===== config.mk =====
export PLATFORM = ihp-sg13g2
export DESIGN_NAME = memory_dp_rr_arbiter_flat
export DESIGN_NICKNAME = d
export VERILOG_FILES = /design/src/rtl/memory_dp_rr_arbiter_pkg.sv /design/src/rtl/memory_if.sv /design/src/rtl/memory_dp_rr_arbiter_rr_arbiter.sv /design/src/rtl/memory_dp_rr_arbiter.sv /design/src/flat_wrapper.sv
export SDC_FILE = /design/constraint.sdc
export NUM_CORES = 1
export LEC_CHECK = 0
export ABC_AREA = 1
export BUFFER_PORTS_ARGS = -buffer_cell sg13g2_buf_4
export CELL_PAD_IN_SITES_DETAIL_PLACEMENT = 0
export CELL_PAD_IN_SITES_GLOBAL_PLACEMENT = 1
export CORE_MARGIN = 20
export CORE_UTILIZATION = 36
export DETAILED_ROUTE_END_ITERATION = 8
export PLACE_DENSITY = 0.84
export REMOVE_ABC_BUFFERS = 1
export SLEW_MARGIN = 20
export SYNTH_ARGS = -nofsm -noshare
export SYNTH_HDL_FRONTEND = slang
export SYNTH_SLANG_ARGS = --single-unit

===== constraint.sdc =====
create_clock -name clk -period 3.2 [get_ports clk]
set_input_delay 0.32 -clock clk [delete_from_list [all_inputs] [get_ports clk]]
set_output_delay 0.32 -clock clk [all_outputs]
set_load 0.1 [all_outputs]

===== src/rtl/memory_dp_rr_arbiter_pkg.sv =====
// mem_arb_pkg: shared types and helpers for memory_dp_rr_arbiter.
//
// Contents:
//   state_t      - arbiter state (INIT zero-fill, RUN normal arbitration)
//   MAX_NUM_REQ  - largest supported requester count
//   REQ_IDX_W    - width of a requester index able to address MAX_NUM_REQ
//   rr_next()    - round-robin winner search, returns a one-hot grant vector
package mem_arb_pkg;

    typedef enum logic [0:0] {
        INIT = 1'b0,
        RUN  = 1'b1
    } state_t;

    localparam int MAX_NUM_REQ = 16;
    localparam int REQ_IDX_W   = 4;

    // Search starts one past the last winner and wraps at num_req, so the
    // requester granted most recently always ends up with the lowest
    // priority. The sum last+k never exceeds 2*num_req-1, so a single
    // conditional subtract is enough to wrap it.
    function automatic logic [MAX_NUM_REQ-1:0] rr_next(
        input logic [REQ_IDX_W-1:0]   last,
        input logic [MAX_NUM_REQ-1:0] valid,
        input int                     num_req
    );
        logic [REQ_IDX_W:0] idx;
        logic               found;
        rr_next = '0;
        found   = 1'b0;
        for (int k = 1; k <= MAX_NUM_REQ; k++) begin
            idx = {1'b0, last} + (REQ_IDX_W+1)'(k);
            if (int'(idx) >= num_req) begin
                idx = idx - (REQ_IDX_W+1)'(num_req);
            end
            if ((k <= num_req) && !found && valid[idx[REQ_IDX_W-1:0]]) begin
                rr_next[idx[REQ_IDX_W-1:0]] = 1'b1;
                found                       = 1'b1;
            end
        end
    endfunction

endpackage


===== src/rtl/memory_if.sv =====
// memory_if: one port of a memory_dp instance.
//
// Signals:
//   enable      - access strobe for this cycle
//   wr_en       - 1 = write, 0 = read (meaningful only with enable)
//   addr        - word address
//   write_data  - write word
//   read_data   - read word, valid the cycle after a read access
// Modports:
//   src - the side issuing accesses (arbiter)
//   dst - the memory side
interface memory_if #(
    parameter int  ADDR_W = 1,
    parameter type data_t = logic [1:0]
);
    logic              enable;
    logic              wr_en;
    logic [ADDR_W-1:0] addr;
    data_t             write_data;
    data_t             read_data;

    modport src (output enable, output wr_en, output addr, output write_data,
                 input read_data);
    modport dst (input enable, input wr_en, input addr, input write_data,
                 output read_data);
endinterface


===== src/rtl/memory_dp_rr_arbiter_rr_arbiter.sv =====
// rr_arbiter: round-robin grant generator with a registered last-grant pointer.
//
// Ports:
//   clk     - clock
//   rst     - synchronous active-high reset, points last_q at NUM_REQ-1
//   valid   - per-requester request valid
//   advance - high in cycles whose grant is actually taken; moves last_q
//   grant   - combinational one-hot winner (zero when nothing is valid)
module rr_arbiter
    import mem_arb_pkg::*;
#(
    parameter int NUM_REQ = 4
) (
    input  logic               clk,
    input  logic               rst,
    input  logic [NUM_REQ-1:0] valid,
    input  logic               advance,
    output logic [NUM_REQ-1:0] grant
);

    logic [REQ_IDX_W-1:0]   last_q;
    logic [REQ_IDX_W-1:0]   win_idx;
    logic [MAX_NUM_REQ-1:0] grant_full;
    logic                   unused_grant_bits;

    // Requester slots above NUM_REQ are fed zero, so their grant bits stay 0.
    always_comb begin
        grant_full = rr_next(last_q, MAX_NUM_REQ'(valid), NUM_REQ);
    end

    assign grant             = grant_full[NUM_REQ-1:0];
    assign unused_grant_bits = ^grant_full;

    // Encode the one-hot winner back to an index for the pointer.
    always_comb begin
        win_idx = '0;
        for (int i = 0; i < NUM_REQ; i++) begin
            if (grant[i]) begin
                win_idx = REQ_IDX_W'(i);
            end
        end
    end

    // Idle cycles keep the pointer, so priority does not drift while nobody asks.
    always_ff @(posedge clk) begin
        if (rst) begin
            last_q <= REQ_IDX_W'(NUM_REQ - 1);
        end else if (advance) begin
            last_q <= win_idx;
        end
    end

endmodule


===== src/rtl/memory_dp_rr_arbiter.sv =====
// memory_dp_rr_arbiter: shares one memory_dp port among NUM_REQ requesters.
//
// Round-robin arbitration grants at most one request per cycle and drives
// the memory port from the winner. Read data (one-cycle latency) is routed
// back with a one-hot rsp_valid to the requester that issued the read.
//
// Optional feature macro: MEM_ARB_INIT_EN
//   When defined, an INIT sequencer zero-fills addresses 0..DEPTH-1 after
//   reset (one word per cycle) before any request is granted.
//
// Ports:
//   clk        - clock shared with memory_dp
//   rst        - synchronous active-high reset
//   mem_port   - memory_if.src port toward memory_dp
//   req_valid  - per-requester request valid
//   req_wr     - per-requester 1 = write, 0 = read
//   req_addr   - per-requester address
//   req_wdata  - per-requester write data
//   req_ready  - one-hot grant, same cycle as the accepted request
//   rsp_valid  - one-hot read response strobe
//   rsp_data   - read data broadcast to all requesters
//   init_done  - memory is available to requesters
module memory_dp_rr_arbiter
    import mem_arb_pkg::*;
#(
    parameter int  NUM_REQ = 4,
    parameter int  DEPTH   = 2,
    parameter type data_t  = logic [1:0],
    parameter int  ADDR_W  = (DEPTH > 1) ? $clog2(DEPTH) : 1
) (
    input  logic               clk,
    input  logic               rst,
    memory_if.src              mem_port,
    input  logic [NUM_REQ-1:0] req_valid,
    input  logic [NUM_REQ-1:0] req_wr,
    input  logic [ADDR_W-1:0]  req_addr  [NUM_REQ],
    input  data_t              req_wdata [NUM_REQ],
    output logic [NUM_REQ-1:0] req_ready,
    output logic [NUM_REQ-1:0] rsp_valid,
    output data_t              rsp_data,
    output logic               init_done
);

    logic [NUM_REQ-1:0] grant;
    logic [NUM_REQ-1:0] rd_pend_q;
    logic               run;
    logic               in_init;
    logic [ADDR_W-1:0]  init_addr;
    logic               mux_wr;
    logic [ADDR_W-1:0]  mux_addr;
    data_t              mux_wdata;

    rr_arbiter #(
        .NUM_REQ (NUM_REQ)
    ) u_rr (
        .clk     (clk),
        .rst     (rst),
        .valid   (req_valid),
        .advance (|req_ready),
        .grant   (grant)
    );

`ifdef MEM_ARB_INIT_EN
    state_t            state_q;
    logic [ADDR_W-1:0] init_cnt_q;

    // Zero-fill sequencer: one word per cycle, leaves INIT after DEPTH-1.
    always_ff @(posedge clk) begin
        if (rst) begin
            state_q    <= INIT;
            init_cnt_q <= '0;
        end else if (state_q == INIT) begin
            if (init_cnt_q == ADDR_W'(DEPTH - 1)) begin
                state_q <= RUN;
            end else begin
                init_cnt_q <= init_cnt_q + ADDR_W'(1);
            end
        end
    end

    assign run       = (state_q == RUN);
    assign in_init   = (state_q == INIT);
    assign init_addr = init_cnt_q;
`else
    assign run       = 1'b1;
    assign in_init   = 1'b0;
    assign init_addr = '0;
`endif

    // Outputs are gated by rst as well, so the reset cycle itself is quiet
    // and an in-flight response is dropped rather than delivered.
    assign req_ready = grant & {NUM_REQ{run && !rst}};
    assign init_done = run && !rst;
    assign rsp_valid = rst ? '0 : rd_pend_q;

    always_comb begin
        rsp_data = '0;
        if (!rst && (|rd_pend_q)) begin
            rsp_data = mem_port.read_data;
        end
    end

    // Winner mux; grant is one-hot so at most one iteration matches.
    always_comb begin
        mux_wr    = 1'b0;
        mux_addr  = '0;
        mux_wdata = '0;
        for (int i = 0; i < NUM_REQ; i++) begin
            if (grant[i]) begin
                mux_wr    = req_wr[i];
                mux_addr  = req_addr[i];
                mux_wdata = req_wdata[i];
            end
        end
    end

    // Memory port: INIT writes zeros, RUN forwards the accepted request,
    // idle cycles drive everything to zero.
    always_comb begin
        mem_port.enable     = 1'b0;
        mem_port.wr_en      = 1'b0;
        mem_port.addr       = '0;
        mem_port.write_data = '0;
        if (!rst) begin
            if (in_init) begin
                mem_port.enable = 1'b1;
                mem_port.wr_en  = 1'b1;
                mem_port.addr   = init_addr;
            end else if (|req_ready) begin
                mem_port.enable     = 1'b1;
                mem_port.wr_en      = mux_wr;
                mem_port.addr       = mux_addr;
                mem_port.write_data = mux_wdata;
            end
        end
    end

    // Remember who issued a read so the next cycle's data goes back to it.
    always_ff @(posedge clk) begin
        if (rst) begin
            rd_pend_q <= '0;
        end else begin
            rd_pend_q <= req_ready & {NUM_REQ{~mux_wr}};
        end
    end

endmodule


===== src/flat_wrapper.sv =====
// flat-port wrapper written by rule: the top's interface ports become plain ports
module memory_dp_rr_arbiter_flat import mem_arb_pkg::*;
#(
    parameter int  NUM_REQ = 4,
    parameter int  DEPTH   = 2,
    parameter type data_t  = logic [1:0],
    parameter int  ADDR_W  = (DEPTH > 1) ? $clog2(DEPTH) : 1
)
  (clk, rst, req_valid, req_wr, req_addr, req_wdata, req_ready, rsp_valid, rsp_data, init_done, mem_port_enable, mem_port_wr_en, mem_port_addr, mem_port_write_data, mem_port_read_data);
  memory_if #(.ADDR_W(ADDR_W), .data_t(data_t)) mem_port_i ();
  input  logic clk;
  input  logic rst;
  input  logic [NUM_REQ-1:0] req_valid;
  input  logic [NUM_REQ-1:0] req_wr;
  input  logic [ADDR_W-1:0] req_addr[NUM_REQ];
  input  data_t req_wdata[NUM_REQ];
  output logic [NUM_REQ-1:0] req_ready;
  output logic [NUM_REQ-1:0] rsp_valid;
  output data_t rsp_data;
  output logic init_done;
  output wire logic [$bits(mem_port_i.enable)-1:0] mem_port_enable;
  output wire logic [$bits(mem_port_i.wr_en)-1:0] mem_port_wr_en;
  output wire logic [$bits(mem_port_i.addr)-1:0] mem_port_addr;
  output wire logic [$bits(mem_port_i.write_data)-1:0] mem_port_write_data;
  input wire logic [$bits(mem_port_i.read_data)-1:0] mem_port_read_data;
  assign mem_port_enable = mem_port_i.enable;
  assign mem_port_wr_en = mem_port_i.wr_en;
  assign mem_port_addr = mem_port_i.addr;
  assign mem_port_write_data = mem_port_i.write_data;
  assign mem_port_i.read_data = mem_port_read_data;
  memory_dp_rr_arbiter #(.NUM_REQ(NUM_REQ), .DEPTH(DEPTH), .data_t(data_t), .ADDR_W(ADDR_W)) u_core (.clk(clk), .rst(rst), .mem_port(mem_port_i), .req_valid(req_valid), .req_wr(req_wr), .req_addr(req_addr), .req_wdata(req_wdata), .req_ready(req_ready), .rsp_valid(rsp_valid), .rsp_data(rsp_data), .init_done(init_done));
endmodule

[After elaboration in Yosys (flattened, before gate mapping)]
Index checks and enable logic that the tools add are counted.
Word-level totals
  bits in registers: 8
  input port bits: 24
  output and inout port bits: 16
  logic and storage cells: 94
Operators by class
  add/sub/neg operators: 8
  magnitude comparators: 12
  multiplexer cells: 52
  bitwise operators: 6
  reduce and logical (&&, ||, !) cells: 14
Operators with widths (number)
  $mux W4: 11
  $mux W1: 26
  $ge A5 B3 Y1 const B: 4
  $lt A4 B5 Y1 const B: 4
  $bmux W1 S4: 4
  $demux W1 S4: 4
  $ge A4 B1 Y1 const B: 4
  $sub A4 B3 Y4 const B: 4
  $mux W2: 7
  $or A4 B4 Y4: 3
  $add A4 B2 Y5 const B: 2
  $and A4 B4 Y4: 2
  $logic_and A1 B1 Y1: 8
  $reduce_or A4 Y1: 2
  $add A4 B1 Y5 const B: 1
  $add A4 B3 Y5 const B: 1
  $logic_not A1 Y1: 4
  $not A1 Y1: 1

[Logic depth before layout (Yosys ltp)]
Gate-level depths: netlist of run 1.
  word-level depth: 21
  gate-level depth with buffers: 16

[By module]
Synthesis of run 1 repeated with hierarchy kept, for this count alone.
Unflattened totals
  cell total of the unflattened synthesis: 154
  area total of the unflattened synthesis: 1638.4 µm²
By module, submodules not included
  rr_arbiter: instances 1, cells each 88, area each 887.2 µm²
  memory_dp_rr_arbiter: instances 1, cells each 66, area each 751.2 µm²

[Worst setup path before layout of run 1]
Ideal clock, no wire load.
  kind: reg2out
  from: reg u_core.u_rr.last_q[0]
  to: out mem_port_enable
  data arrival time: 1.855 ns
  data required time: 2.880 ns
  slack: 1.025 ns
  cell stages (with the launch flop): 12
  path buffers: 1
  cell sequence: dfrbpq_1 buf_8 xnor2_1 nand2_1 nand2_2 nor2_2 nand3_1 nand2_1 nor2b_1 nor2_1 nor2_1 nand2_2
Between the ends
  cells in the longest elaborated chain, start to end: 19
  elaborated cells on any way between the ends: 64
  those cells by class: 8 x add/sub; 12 x order compare; 29 x mux; 4 x bitwise; 11 x reduce/logical
RTL lines
  start: declaration: RTL line memory_dp_rr_arbiter_rr_arbiter.sv:21  | logic [REQ_IDX_W-1:0] last_q;
  start signal: assignment: RTL line memory_dp_rr_arbiter_rr_arbiter.sv:47  | last_q <= REQ_IDX_W'(NUM_REQ - 1);
  start signal: assignment: RTL line memory_dp_rr_arbiter_rr_arbiter.sv:49  | last_q <= win_idx;
  branches (longest 14 deep; another with $add A4 B1 Y5)
  $mux W4 *: RTL line memory_dp_rr_arbiter_pkg.sv:36  | if ((k <= num_req) && !found && valid[idx[REQ_IDX_W-1:0]]) begin
  $and A4 B4 Y4 *: RTL line memory_dp_rr_arbiter.sv:92  | assign req_ready = grant & {NUM_REQ{run && !rst}};
  net req_ready[2]: RTL line flat_wrapper.sv:17  | output logic [NUM_REQ-1:0] req_ready;
  $reduce_or A4 Y1 *: RTL line memory_dp_rr_arbiter.sv:129  | end else if (|req_ready) begin
  $mux W1 *: RTL line memory_dp_rr_arbiter.sv:129
  $mux W1 *: RTL line memory_dp_rr_arbiter.sv:124  | if (!rst) begin
  end: declaration: RTL line flat_wrapper.sv:21  | output wire logic [$bits(mem_port_i.enable)-1:0] mem_port_enable;
Mark *: on every way through the listed nets, which the timed path passes. The select of a mux whose other input is x is not followed.

[Final worst setup path of run 1]
  from: reg u_core.u_rr.last_q[0]
  to: out mem_port_wr_en
Between the ends
  cells in the longest elaborated chain, start to end: 21
  elaborated cells on any way between the ends: 68
  those cells by class: 8 x add/sub; 12 x order compare; 33 x mux; 4 x bitwise; 11 x reduce/logical
RTL lines
  branches (longest 14 deep; another with $add A4 B1 Y5)
  $mux W4 *: RTL line memory_dp_rr_arbiter_pkg.sv:36
  $mux W1 (4 in series): RTL line memory_dp_rr_arbiter.sv:109  | if (grant[i]) begin
  $mux W1 *: RTL line memory_dp_rr_arbiter.sv:129
  $mux W1 *: RTL line memory_dp_rr_arbiter.sv:124
  end: declaration: RTL line flat_wrapper.sv:22  | output wire logic [$bits(mem_port_i.wr_en)-1:0] mem_port_wr_en;
Every way passes the cells marked *. The select of a mux whose other input is x is not followed.

==> summary by stage, run 1 <==
CTS
The H-tree depth is 1. The clock latency of the later-clocked register in the worst-skew pair is 0.14 ns. The number of hold buffers added after CTS was 0. Clock-pin slew was measured on the worst setup and hold paths at 0.04 ns.

TritonCTS created 3 clock buffers. The post-CTS setup buffer count is 0. The clock sink count is 6.

The clock passes through at most 2 buffers. TritonCTS built the clock tree. The number of gates resized after CTS was 0. The tree is rooted in a sg13g2_buf_2.

Global routing
The first global-routing pass estimated 6330 um of wire. The overflow left after global routing is 0. Global routing used 5.23% of the available tracks.

The number of antenna violations at the first check in global routing is 0. The via count of the first global-routing pass is 1023. Entering global routing, the biggest net connects 9 pins.

Logic synthesis
For this run, the number of Yosys warnings is 1. The number of different library cells used by synthesis comes to 18. The top cell type by area accounts for 20.8% of the synthesized area. Summed over all instances, the cell type with the most area after synthesis is sg13g2_nand2_1. The post-synthesis area per instance is 10.2 um2.

The most used flip-flop cell after synthesis is sg13g2_dfrbpq_1. The post-synthesis instance area is 1430 um2. By count the netlist is led by sg13g2_nand2_1 (41), sg13g2_nand3_1 (16), sg13g2_nor2_1 (16). The share of the Yosys chip area taken by registers is 20.5%. In the post-synthesis netlist, the biggest area contributors are sg13g2_nand2_1 (21%), sg13g2_dfrbpq_1 (21%), sg13g2_nand3_1 (10%), sg13g2_nand2_2 (9.9%), sg13g2_nor2_1 (8.1%).

The most frequent cell after synthesis is sg13g2_nand2_1. Counting every instance in the synthesized netlist gives 140. In this run, synthesis produced a sequential element count of 6.

Timing
Across all hold checks on the routed design, the worst slack comes to 0.325 ns. The final critical path takes up 66.0% of the cycle. The worst pin sits at a relative slew slack of 89.0%. The worst clock skew is 0.00156 ns. The max-fanout violation count came to 0. The timing-limited maximum frequency is 0.474 GHz. The number of failing setup endpoints in the final timing report is 0.

The sum of negative setup slack is 0 ns. The number of hold violations in the final report is 0. The slew at the pin with the worst max-slew slack is 0.276 ns. Setup repair after global routing left no endpoint under its margin.

After layout, the minimum clock period comes to 2.11 ns. The number of max-slew violations in the final report is 0.

Critical path
The count of buffering cells on the critical path with inverters included is 2. For the worst setup path, the data arrival time is 1.79 ns. The critical path goes through buf_1, xnor2_1, nand2_1, nand2_2, nor2_2, nand3_1, nand3_1, nand2_2, nand2_2, nor2_2, a21oi_1, buf_4. The maximum fanout along the worst path is 8. The cell that appears most often on the critical path is sg13g2_nand2_2. The data required time at the worst endpoint is 2.88 ns.

Broken down by cell family, the worst path's largest delay share belongs to simple AND/OR/NAND/NOR gates. The element type at the critical path start is a flop. The cell depth of the worst setup path is 12. The worst setup path is captured at an output pin. The number of cells on the worst reg-to-reg path is 12. The slowest library cell on the worst path is sg13g2_dfrbpq_1.

The classification of the worst setup path is flop to output pin. On the worst path, the slowest cell contributes a delay of 0.25 ns.

Placement
The detailed-placement wirelength estimate is 3380 um. The count of port buffers added during placement is 39. Routability-driven placement finished with a final weighted congestion of 0.582.

Cells and area
In the final layout, the share of cells above drive strength 1 is 32.8%. The number of antenna diodes in the final layout is 0. The layout overhead on the synthesized area is 41.2%. The number of nets at the end of the flow is 212. Counting the fill cells in the layout gives 228.

Power and ir drop
The part of the power in combinational logic is 81.1%. The share of power burned in the clock network is 3.5%. Across the VDD grid, the largest voltage drop is 7.04 mV.

The switching share of total power is 61.4%. The post-layout total power is 946 uW. Power spread over the standard cell area amounts to 468 nW/um2. The sequential group share of total power is 15.4%. The internal power of the cells is 365 uW.

In this run the static leakage power is 108 nW. The net switching power figure is 581 uW.

Drt
The remaining design rule violation count is 0. After detailed routing, the total wire length is 3760 um. For this block, the initial DRC count from the detailed router was 52. The first detailed-routing pass ran for 4 iterations. For this block, the via count after detailed routing is 987. The number of antenna-violating nets in the routed design is 0. Using the TritonRoute via totals, the vias-per-cell ratio works out to 5.31. The routed wirelength normalized by instance count is 20.2 um.

Die
Measured along the y axis, the die boundary spans 103 um. The placement row count is 15. The initial cell density of the core is 40.2%. The die covers 10600 um2. During I/O placement, the number of pins put on the boundary was 40. The core region is 3570 um2. In this run the horizontal extent of the chip is 103 um.

The tap cell count is 0.

Hold path
The count of cells along the worst hold path is 2. The class of the most critical hold timing path is flop to flop.

Run
The max-cap check violation count is 0.

Status
The run finished with clean final reports.
per-layer routing:
layer   track usage [%]  wire [um]  vias up
Metal2             12.5       1750      429
Metal4                0         99        0
Metal5                0          0        -
Metal1                -          -      535
Metal3             8.92       1910       23
tightest hold or removal path: cells and delay by family, from the launching register on:
family | cells | cell delay [ns]
and+or+nand+nor | 1 | 0.04
AOI/OAI and AO/OA | 1 | 0.07
DFF | 1 | 0.18
kinds of logic after synthesis:
kind of cell,share of synthesized area (%)
buf+inv,9.89
xor+xnor,1.01
other cells,0.507
flops,20.5
simple gates,56.9
compound gates,11.1
final timing paths:
path | slack [ns] | endpoint | start
setup / recovery | 1.09 | mem_port_wr_en | u_core.u_rr.last_q[0]$_SDFFE_PP1P_
hold / removal | 0.33 | u_core.u_rr.last_q[1]$_SDFFE_PP1P_ | u_core.u_rr.last_q[1]$_SDFFE_PP1P_
setup reg to reg | 1.53 | u_core.u_rr.last_q[0]$_SDFFE_PP1P_ | u_core.u_rr.last_q[0]$_SDFFE_PP1P_
hold reg to reg | 0.33 | u_core.u_rr.last_q[1]$_SDFFE_PP1P_ | u_core.u_rr.last_q[1]$_SDFFE_PP1P_
power groups by stage:
stage                     sequential [mW]  clock [mW]  combinational, mW
after floorplan                     0.154           0              0.565
after global placement              0.147           0              0.765
after detailed placement            0.147           0              0.767
after CTS                           0.146      0.0337              0.769
after global routing                0.148      0.0366              0.828
final                               0.146      0.0329              0.767
registers in the layout (all words and copies together) (netlist names):
signal,count
u_core.rd_pend_q,4
u_core.u_rr.last_q,2
cells in the final DEF, fill, tap and decap left out, drive strengths merged:
cell    count
nand3      16
nand2      54
o21ai       1
nand2b      1
buf        44
nor3        1
inv        15
xnor2       1
nor2b       7
dfrbpq      6
a22oi       8
nor2       19
a21oi       7
tiehi       6
per-stage QoR:
stage          utilization, %  cell area (um2)  worst slack (ns)  cells
5_1_grt                  56.7             2020             0.858    186
6_report                 56.7             2020              1.09    186
2_1_floorplan               -             1410             0.927    142
3_5_place_dp             55.9             1990              1.26    183
3_3_place_gp             55.9             1990              1.29    183
4_1_cts                  56.7             2020              1.10    186
cell type report:
| type | count | area, um2 | share of cell area (%) |
|---|---|---|---|
| Sequential cell | 6 | 294 | 14.5 |
| Multi-Input combinational cell | 115 | 989 | 48.9 |
| Inverter | 15 | 87.1 | 4.31 |
| Timing Repair Buffer | 41 | 581 | 28.7 |
| Tie cell | 6 | 43.5 | 2.15 |
| Clock buffer | 3 | 27.2 | 1.35 |
Power figures use the tool's default switching activity.
==> run 2, diff against run 1 <==
ABC_AREA = 0   (was 1)
CORE_AREA = 20 20 83 86   (was default)
CORE_MARGIN = default   (was 20)
CORE_UTILIZATION = default   (was 36)
DIE_AREA = 0 0 103 106   (was default)
PLACE_DENSITY = 0.72   (was 0.84)
clock period = 1.8 ns   (was 3.2 ns; I/O delays follow)
==> summary by stage, run 2 <==
Critical path
The path depth of the worst reg2reg path is 6. Along the worst path, the maximum fanout reaches 5. The largest individual stage delay along the critical path comes from the cell sg13g2_a221oi_1. The data required time at the worst endpoint is 1.62 ns. The reg-to-reg critical path startpoint is u_core.u_rr.last_q[1]$_SDFFE_PP1P_. The element type at the critical path start is a flop. The classification of the worst setup path is flop to output pin. The end of the worst register-to-register path is u_core.rd_pend_q[2]$_SDFF_PP0_. For this run, the slowest stage of the critical path takes 0.27 ns. In this run the register-to-register setup slack is 0.62 ns. The worst setup path is captured at an output pin. The critical path data arrival time is 1.38 ns.

Traced cell by cell, the critical path runs through buf_1, a21o_1, a221oi_1, nand2_1, nand3_1, and2_1, buf_4.

Timing
Setup violations remaining at the end of the flow were counted as 0. The timing-limited maximum frequency is 0.640 GHz. The worst path needs 1.56 ns of the cycle, external delays included. The sum of negative setup slack is 0 ns. The worst path uses 86.9% of the clock period.

The worst clock skew is 0.00547 ns. Setup repair after global routing left no endpoint under its margin. The number of hold violations in the final report is 0.

At the pin with the least slew margin, the transition time is 0.296 ns. The max-fanout violation count is 0. The normalized max-slew margin is 88.2%. The number of max-slew violations in the final report was 0.

Placement
The last weighted congestion value of the routability-driven placer is 0.562. The number of placed cells counting well taps is 131. The detailed-placement wirelength estimate is 2870 um. The count of buffers added on input and output ports is 39.

Hold path
The class of the most critical hold timing path is primary input to flop. The count of cells along the worst hold path is 3. The end point of the worst hold path is u_core.rd_pend_q[0]$_SDFF_PP0_. The worst hold path begins at req_valid[0].

Die
The floorplan die height is 106 um. From left edge to right edge, the die measures 103 um. Tap insertion was completed with 0 tapcells. The region available for standard cell placement spans 3770 um2. The overall die area is 10900 um2. The number of ports placed on the die boundary is 40. After floorplanning, the core was divided into 16 placement rows. The initial utilization of the core area, before any placement, comes to 27.3%.

Logic synthesis
The number of warnings printed during yosys synthesis is 1. The cell count after synthesis came out at 86. The xor and xnor fraction of the mapped netlist area is 0%. The post-synthesis instance area is 1030 um2. The share of the synthesized area in the top cell type is 28.5%.

Of the total synthesized cell area, the portion taken by AND, OR, NAND and NOR gates is 45.1%. After synthesis, the largest family of logic cells by area is simple AND/OR/NAND/NOR gates. The post-synthesis register bit count is 6. The biggest area contributor in the post-synthesis netlist is sg13g2_dfrbpq_1. After synthesis, the cell types taking the most area are sg13g2_dfrbpq_1 (29%), sg13g2_a21oi_1 (8.8%), sg13g2_a22oi_1 (6.3%), sg13g2_nor2_1 (5.6%), sg13g2_nand3_1 (5.3%). Counting instances in the post-synthesis netlist gives the leading cell types as sg13g2_a21oi_1 (10), sg13g2_nor2_1 (8).

The synthesized netlist devotes 19.5% of its cell area to compound gates. The prevailing post-synth register cell is sg13g2_dfrbpq_1. Among all cell types in the netlist, the one instantiated most often is sg13g2_a21oi_1. The register area share after synthesis is 28.5%. Counting distinct cell types in the post-synthesis netlist gives 23. Of the post-synthesis cell area, the part taken by muxes is 0%. The post-synthesis area per instance is 12.0 um2.

Power and ir drop
The sequential group share of total power is 39.4%. Power spread over the standard cell area amounts to 311 nW/um2. The part of the power in combinational logic is 48.4%. The maximum ir drop on the vdd rail is 1.02 mV.

The analysis attributes to cell leakage a power of 143 nW. The net switching power figure is 199 uW. The switching share of total power is 38.8%. Cell internal power was estimated by the tool at 314 uW. The clock network accounts for 12.2% of the total power.

Cells and area
In the final layout, the registers with the most flip-flops are u_core.rd_pend_q: 4 flops, u_core.u_rr.last_q: 2 flops. At the end of the flow, the number of nets in the layout was 160. The post-route netlist has 32.1% of its cells at a drive strength greater than 1.

The layout overhead on the synthesized area is 60.2%. The finished layout holds 134 standard cells, fillers aside. u_core.rd_pend_q holds more flip-flops than any other register. The register with the most flip-flops in the layout has 4 of them.

The library cells used most frequently in the layout, excluding fill and tap cells, are sg13g2_buf_4 (39), sg13g2_a21oi_1 (10), sg13g2_nor2_1 (8). The diode insertion count for antenna repair is 0. The most common library cell in the layout ignoring fill and taps is sg13g2_buf_4.

CTS
The number of buffers between clock root and the deepest sink is 2. The clock latency of the later-clocked register in the worst-skew pair is 0.15 ns. After clock tree synthesis, the setup repair step added 0 buffers. The CTS root buffer is sg13g2_buf_2. TritonCTS built the clock tree. In this run the number of H-tree levels came out at 1. The clock drives 6 sinks.

Clock-pin slew was measured on the worst setup and hold paths at 0.04 ns. The number of gates resized after CTS was 0. The total CTS buffers is 3. For this design, the CTS-stage hold fixing added 0 buffers.

Global routing
The overall track demand over capacity in global routing is 4.39%. The overflow left after global routing is 0. The via count of the first global-routing pass is 795.

The first global-routing pass estimated 5140 um of wire. The pin count of the biggest net entering global routing is 9. The number of antenna violations at the first check in global routing was 0.

Drt
The aggregate routed wire length is 3220 um. In the final routing, the length of wire on Metal2 measures 1700 um. After detailed routing, the number of vias per cell comes to 5.35. In this run, the number of DRC markers left after iteration 0 of detailed routing was 47. The remaining design rule violation count is 0. Summed over all nets, wire length on Metal4 after detailed routing comes to 70 um. Dividing the detail-routed wire length by the instance count gives 24.1 um. Detailed routing placed a total of 1460 um of wire on Metal3. The pre-antenna-repair detailed-routing pass consisted of 4 iterations. The final route contains 717 vias. The number of antenna-violating nets in the routed design is 0.

Status
The run finished with clean final reports.

Run
The max-cap check violation count is 0.
run 2: layer usage:
layer   part of all wire [%]  GRT usage (%)  vias to the layer above
Metal4                   2.2              0                        0
Metal2                    53           11.4                      311
Metal1                     -              -                      394
Metal3                    45           6.88                       12
Metal5                     0              0                        -
run 2: power groups by stage:
stage | combinational [mW] | sequential (mW) | clock [mW]
3_3_place_gp | 0.249 | 0.204 | 0
4_1_cts | 0.250 | 0.202 | 0.0653
2_1_floorplan | 0.162 | 0.203 | 0
5_1_grt | 0.267 | 0.204 | 0.0751
6_report | 0.248 | 0.202 | 0.0626
3_5_place_dp | 0.249 | 0.204 | 0
run 2: final cells by class:
class	count	area (um2)
fillers	246	2120
multi-input cells	71	666
repair buffers	42	588
flip-flops and latches	6	294
tie cells	6	43.5
inverters	6	32.7
clock buffers	3	27.2
run 2: worst max-delay path by stage:
stage,start,end,slack (ns),cells past startpoint
3_3_place_gp,u_core.u_rr.last_q[1]$_SDFFE_PP1P_,mem_port_wr_en,0.44,7
5_1_grt,u_core.u_rr.last_q[1]$_SDFFE_PP1P_,mem_port_wr_en,0.07,7
3_5_place_dp,req_valid[0],mem_port_wr_en,0.40,7
6_report,u_core.u_rr.last_q[1]$_SDFFE_PP1P_,mem_port_wr_en,0.24,7
4_1_cts,u_core.u_rr.last_q[1]$_SDFFE_PP1P_,mem_port_wr_en,0.22,7
2_1_floorplan,req_valid[0],mem_port_addr,0.32,4
run 2: critical path: cells and delay by family (launching register included):
kind,cells,cell delay (ns)
AOI/OAI and AO/OA,2,0.40
buffers and inverters,2,0.28
and+or+nand+nor,3,0.35
DFF,1,0.21
run 2: logic make-up (layout without fill, tap and decap cells):
family / count (synthesis) / in the layout
AO/OA/AOI/OAI: 20 / 20
buffers and inverters: 8 / 51
flip-flops: 6 / 6
other: 1 / 6
AND/OR/NAND/NOR: 51 / 51
run 2: metrics by stage:
stage	utilization [%]	hold slack (ns)	setup slack [ns]	cell area, um2	power, mW
3_5_place_dp	43.0	0.359	0.401	1620	0.453
2_1_floorplan	-	0.239	0.325	1040	0.365
6_report	43.8	0.287	0.236	1650	0.513
3_3_place_gp	43.0	0.361	0.439	1620	0.452
4_1_cts	43.8	0.283	0.224	1650	0.517
5_1_grt	43.8	0.286	0.0695	1650	0.546
==> run 3, diff against run 2 <==
CELL_PAD_IN_SITES_DETAIL_PLACEMENT = 1   (was 0)
==> summary by stage, run 3 (synthesized netlist as in run 2, its figures left out) <==
Drt
The first-pass iteration count of the detailed router is 4. Dividing the detail-routed wire length by the instance count gives 26.1 um. The total number of vias is 724. The sum of routed wire segments on Metal2 is 1990 um. The final layout contains routed wiring with a total length of 3500 um. The first routing iteration left 21 violations.

The via density per instance is 5.40. The detailed-routed wire length on Metal4 is 10 um. For this run, design rule violations remaining after detail routing come to 0. Detailed routing placed a total of 1510 um of wire on Metal3. The number of antenna-violating nets in the routed design is 0.

Timing
The clock period minus worst slack is 1.56 ns. The number of hold violations in the final report is 0. The worst path uses 86.7% of the clock period. The worst clock skew is 0.00758 ns. The normalized max-slew margin is 88.1%. The number of failing setup endpoints in the final timing report is 0.

Setup repair after global routing left no endpoint under its margin. For this run, the top clock speed supported by timing is 0.641 GHz. The number of max-slew violations in the final report was 0.

The max-fanout violation count was 0. Setup total negative slack on the finished layout was measured at 0 ns. The slew at the pin with the worst max-slew slack is 0.298 ns.

CTS
The root buffer cell chosen for the clock tree is sg13g2_buf_2. The clock transition at the registers of the reported paths is 0.04 ns. Counting the buffers created by CTS gives 3.

TritonCTS built the clock tree. The clock drives 6 sinks. The post-cts hold buffer count is 0.

The post-CTS setup buffer count is 0. For the worst-skew pair, the clock arrives at the later sink with an insertion delay of 0.15 ns. The H-tree depth is 1.

The number of resized instances in the post-cts repair step is 0. The clock passes through at most 2 buffers.

Global routing
The number of antenna violations at the first check in global routing is 0. For this run, the total global-route usage over all layers was measured as 4.59%. The pin count of the biggest net entering global routing is 9. After global routing the overflow that remains totals 0. The global-route wire length before repair is 5400 um. The via count of the first global-routing pass was 804.

Cells and area
The final standard cell count with taps included and fillers excluded is 134. The layout overhead on the synthesized area is 60.2%. The number of nets at the end of the flow is 160. The proportion of layout cells with a drive suffix above 1 is 32.1%.

The most common library cell in the layout ignoring fill and taps is sg13g2_buf_4. The largest registers in the layout are u_core.rd_pend_q: 4 flops, u_core.u_rr.last_q: 2 flops. The diode insertion count for antenna repair is 0. After routing the design area is 1650 um2. The flip-flop count of the largest register after layout is 4. The number of filler instances in the final layout is 299. The library cells used most frequently in the layout, excluding fill and tap cells, are sg13g2_buf_4 (39), sg13g2_a21oi_1 (10), sg13g2_nor2_1 (8). The register with the most flip-flops in the final layout is u_core.rd_pend_q.

Die
The core area is 3770 um2. The number of ports placed on the die boundary is 40. The floorplan die height is 106 um. Tap insertion was completed with 0 tapcells. The initial utilization of the core area, before any placement, comes to 27.3%.

The overall die area is 10900 um2. Measured along the x axis, the die boundary spans 103 um. The placement row count is 16.

Critical path
The element type at the critical path start is a flop. The type of destination of the critical path is an output pin. Along the worst path, the maximum fanout reaches 5. The setup path with the least slack is of type flop to output pin. STA puts the critical path data required time at 1.62 ns.

The critical path data arrival time is 1.38 ns.

Power and ir drop
The design draws 515 uW. IR analysis of the VDD net gives a maximum drop of 2.62 mV. The leakage power total is 130 nW.

The total power density per cell area is 312 nW/um2.

Placement
The placed instance area is 1620 um2. The count of port buffers added during placement is 39. The number of placed cells counting well taps is 131. The last weighted congestion value of the routability-driven placer is 0.562. The detailed-placement wirelength estimate is 3110 um.

Hold path
The tightest min-delay check is of the primary input to flop type.

Run
The tool flagged a number of max-cap violations equal to 0.

Status
The flow ran to the end, and the final reports show no timing, DRC or antenna violations.
==> run 3: cell counts in the layout (fill, tap and decap cells not counted) <==
No cell type changed its count.
==> run 3: worst paths after layout <==
| kind | depth (start not counted) | slack, ns | from | end |
|---|---|---|---|---|
| worst min-delay path | 3 | 0.29 | req_valid[0] | u_core.rd_pend_q[0]$_SDFF_PP0_ |
| worst min register to register | 2 | 0.38 | u_core.u_rr.last_q[1]$_SDFFE_PP1P_ | u_core.u_rr.last_q[1]$_SDFFE_PP1P_ |
| worst max-delay path | 7 | 0.24 | u_core.u_rr.last_q[1]$_SDFFE_PP1P_ | mem_port_wr_en |
| worst max register to register | 6 | 0.62 | u_core.u_rr.last_q[1]$_SDFFE_PP1P_ | u_core.rd_pend_q[2]$_SDFF_PP0_ |
==> run 3: layer usage <==
metal	part of all wire [%]	GRT usage (%)
Metal2	57	12.3
Metal3	43	6.85
Metal4	0.29	0
Metal5	0	0
==> run 3: cell type report <==
cell class	instances	area [um2]	area share, %
Clock buffer	3	27.2	1.65
Tie cell	6	43.5	2.64
Inverter	6	32.7	1.98
Multi-Input combinational cell	71	666	40.3
Sequential cell	6	294	17.8
Timing Repair Buffer	42	588	35.6
==> run 3: critical path: stages (launching register included) <==
cell,delay [ns]
sg13g2_dfrbpq_1,0.21
sg13g2_buf_1,0.12
sg13g2_a21o_1,0.13
sg13g2_a221oi_1,0.27
sg13g2_nand2_1,0.11
sg13g2_nand3_1,0.11
sg13g2_and2_1,0.12
sg13g2_buf_4,0.16
==> run 3: per-stage QoR <==
step | hold WS (ns) | util [%] | setup slack (ns)
3_3_place_gp | 0.361 | 43.0 | 0.439
2_1_floorplan | 0.239 | - | 0.325
4_1_cts | 0.290 | 43.8 | 0.242
5_1_grt | 0.304 | 43.8 | 0.108
6_report | 0.293 | 43.8 | 0.239
3_5_place_dp | 0.350 | 43.0 | 0.412
==> run 3: power by group <==
part	total, mW	switching, mW	internal [mW]
Combinational	0.251	0.163	0.0874
Sequential	0.202	0.00818	0.194
Clock	0.0618	0.0290	0.0327
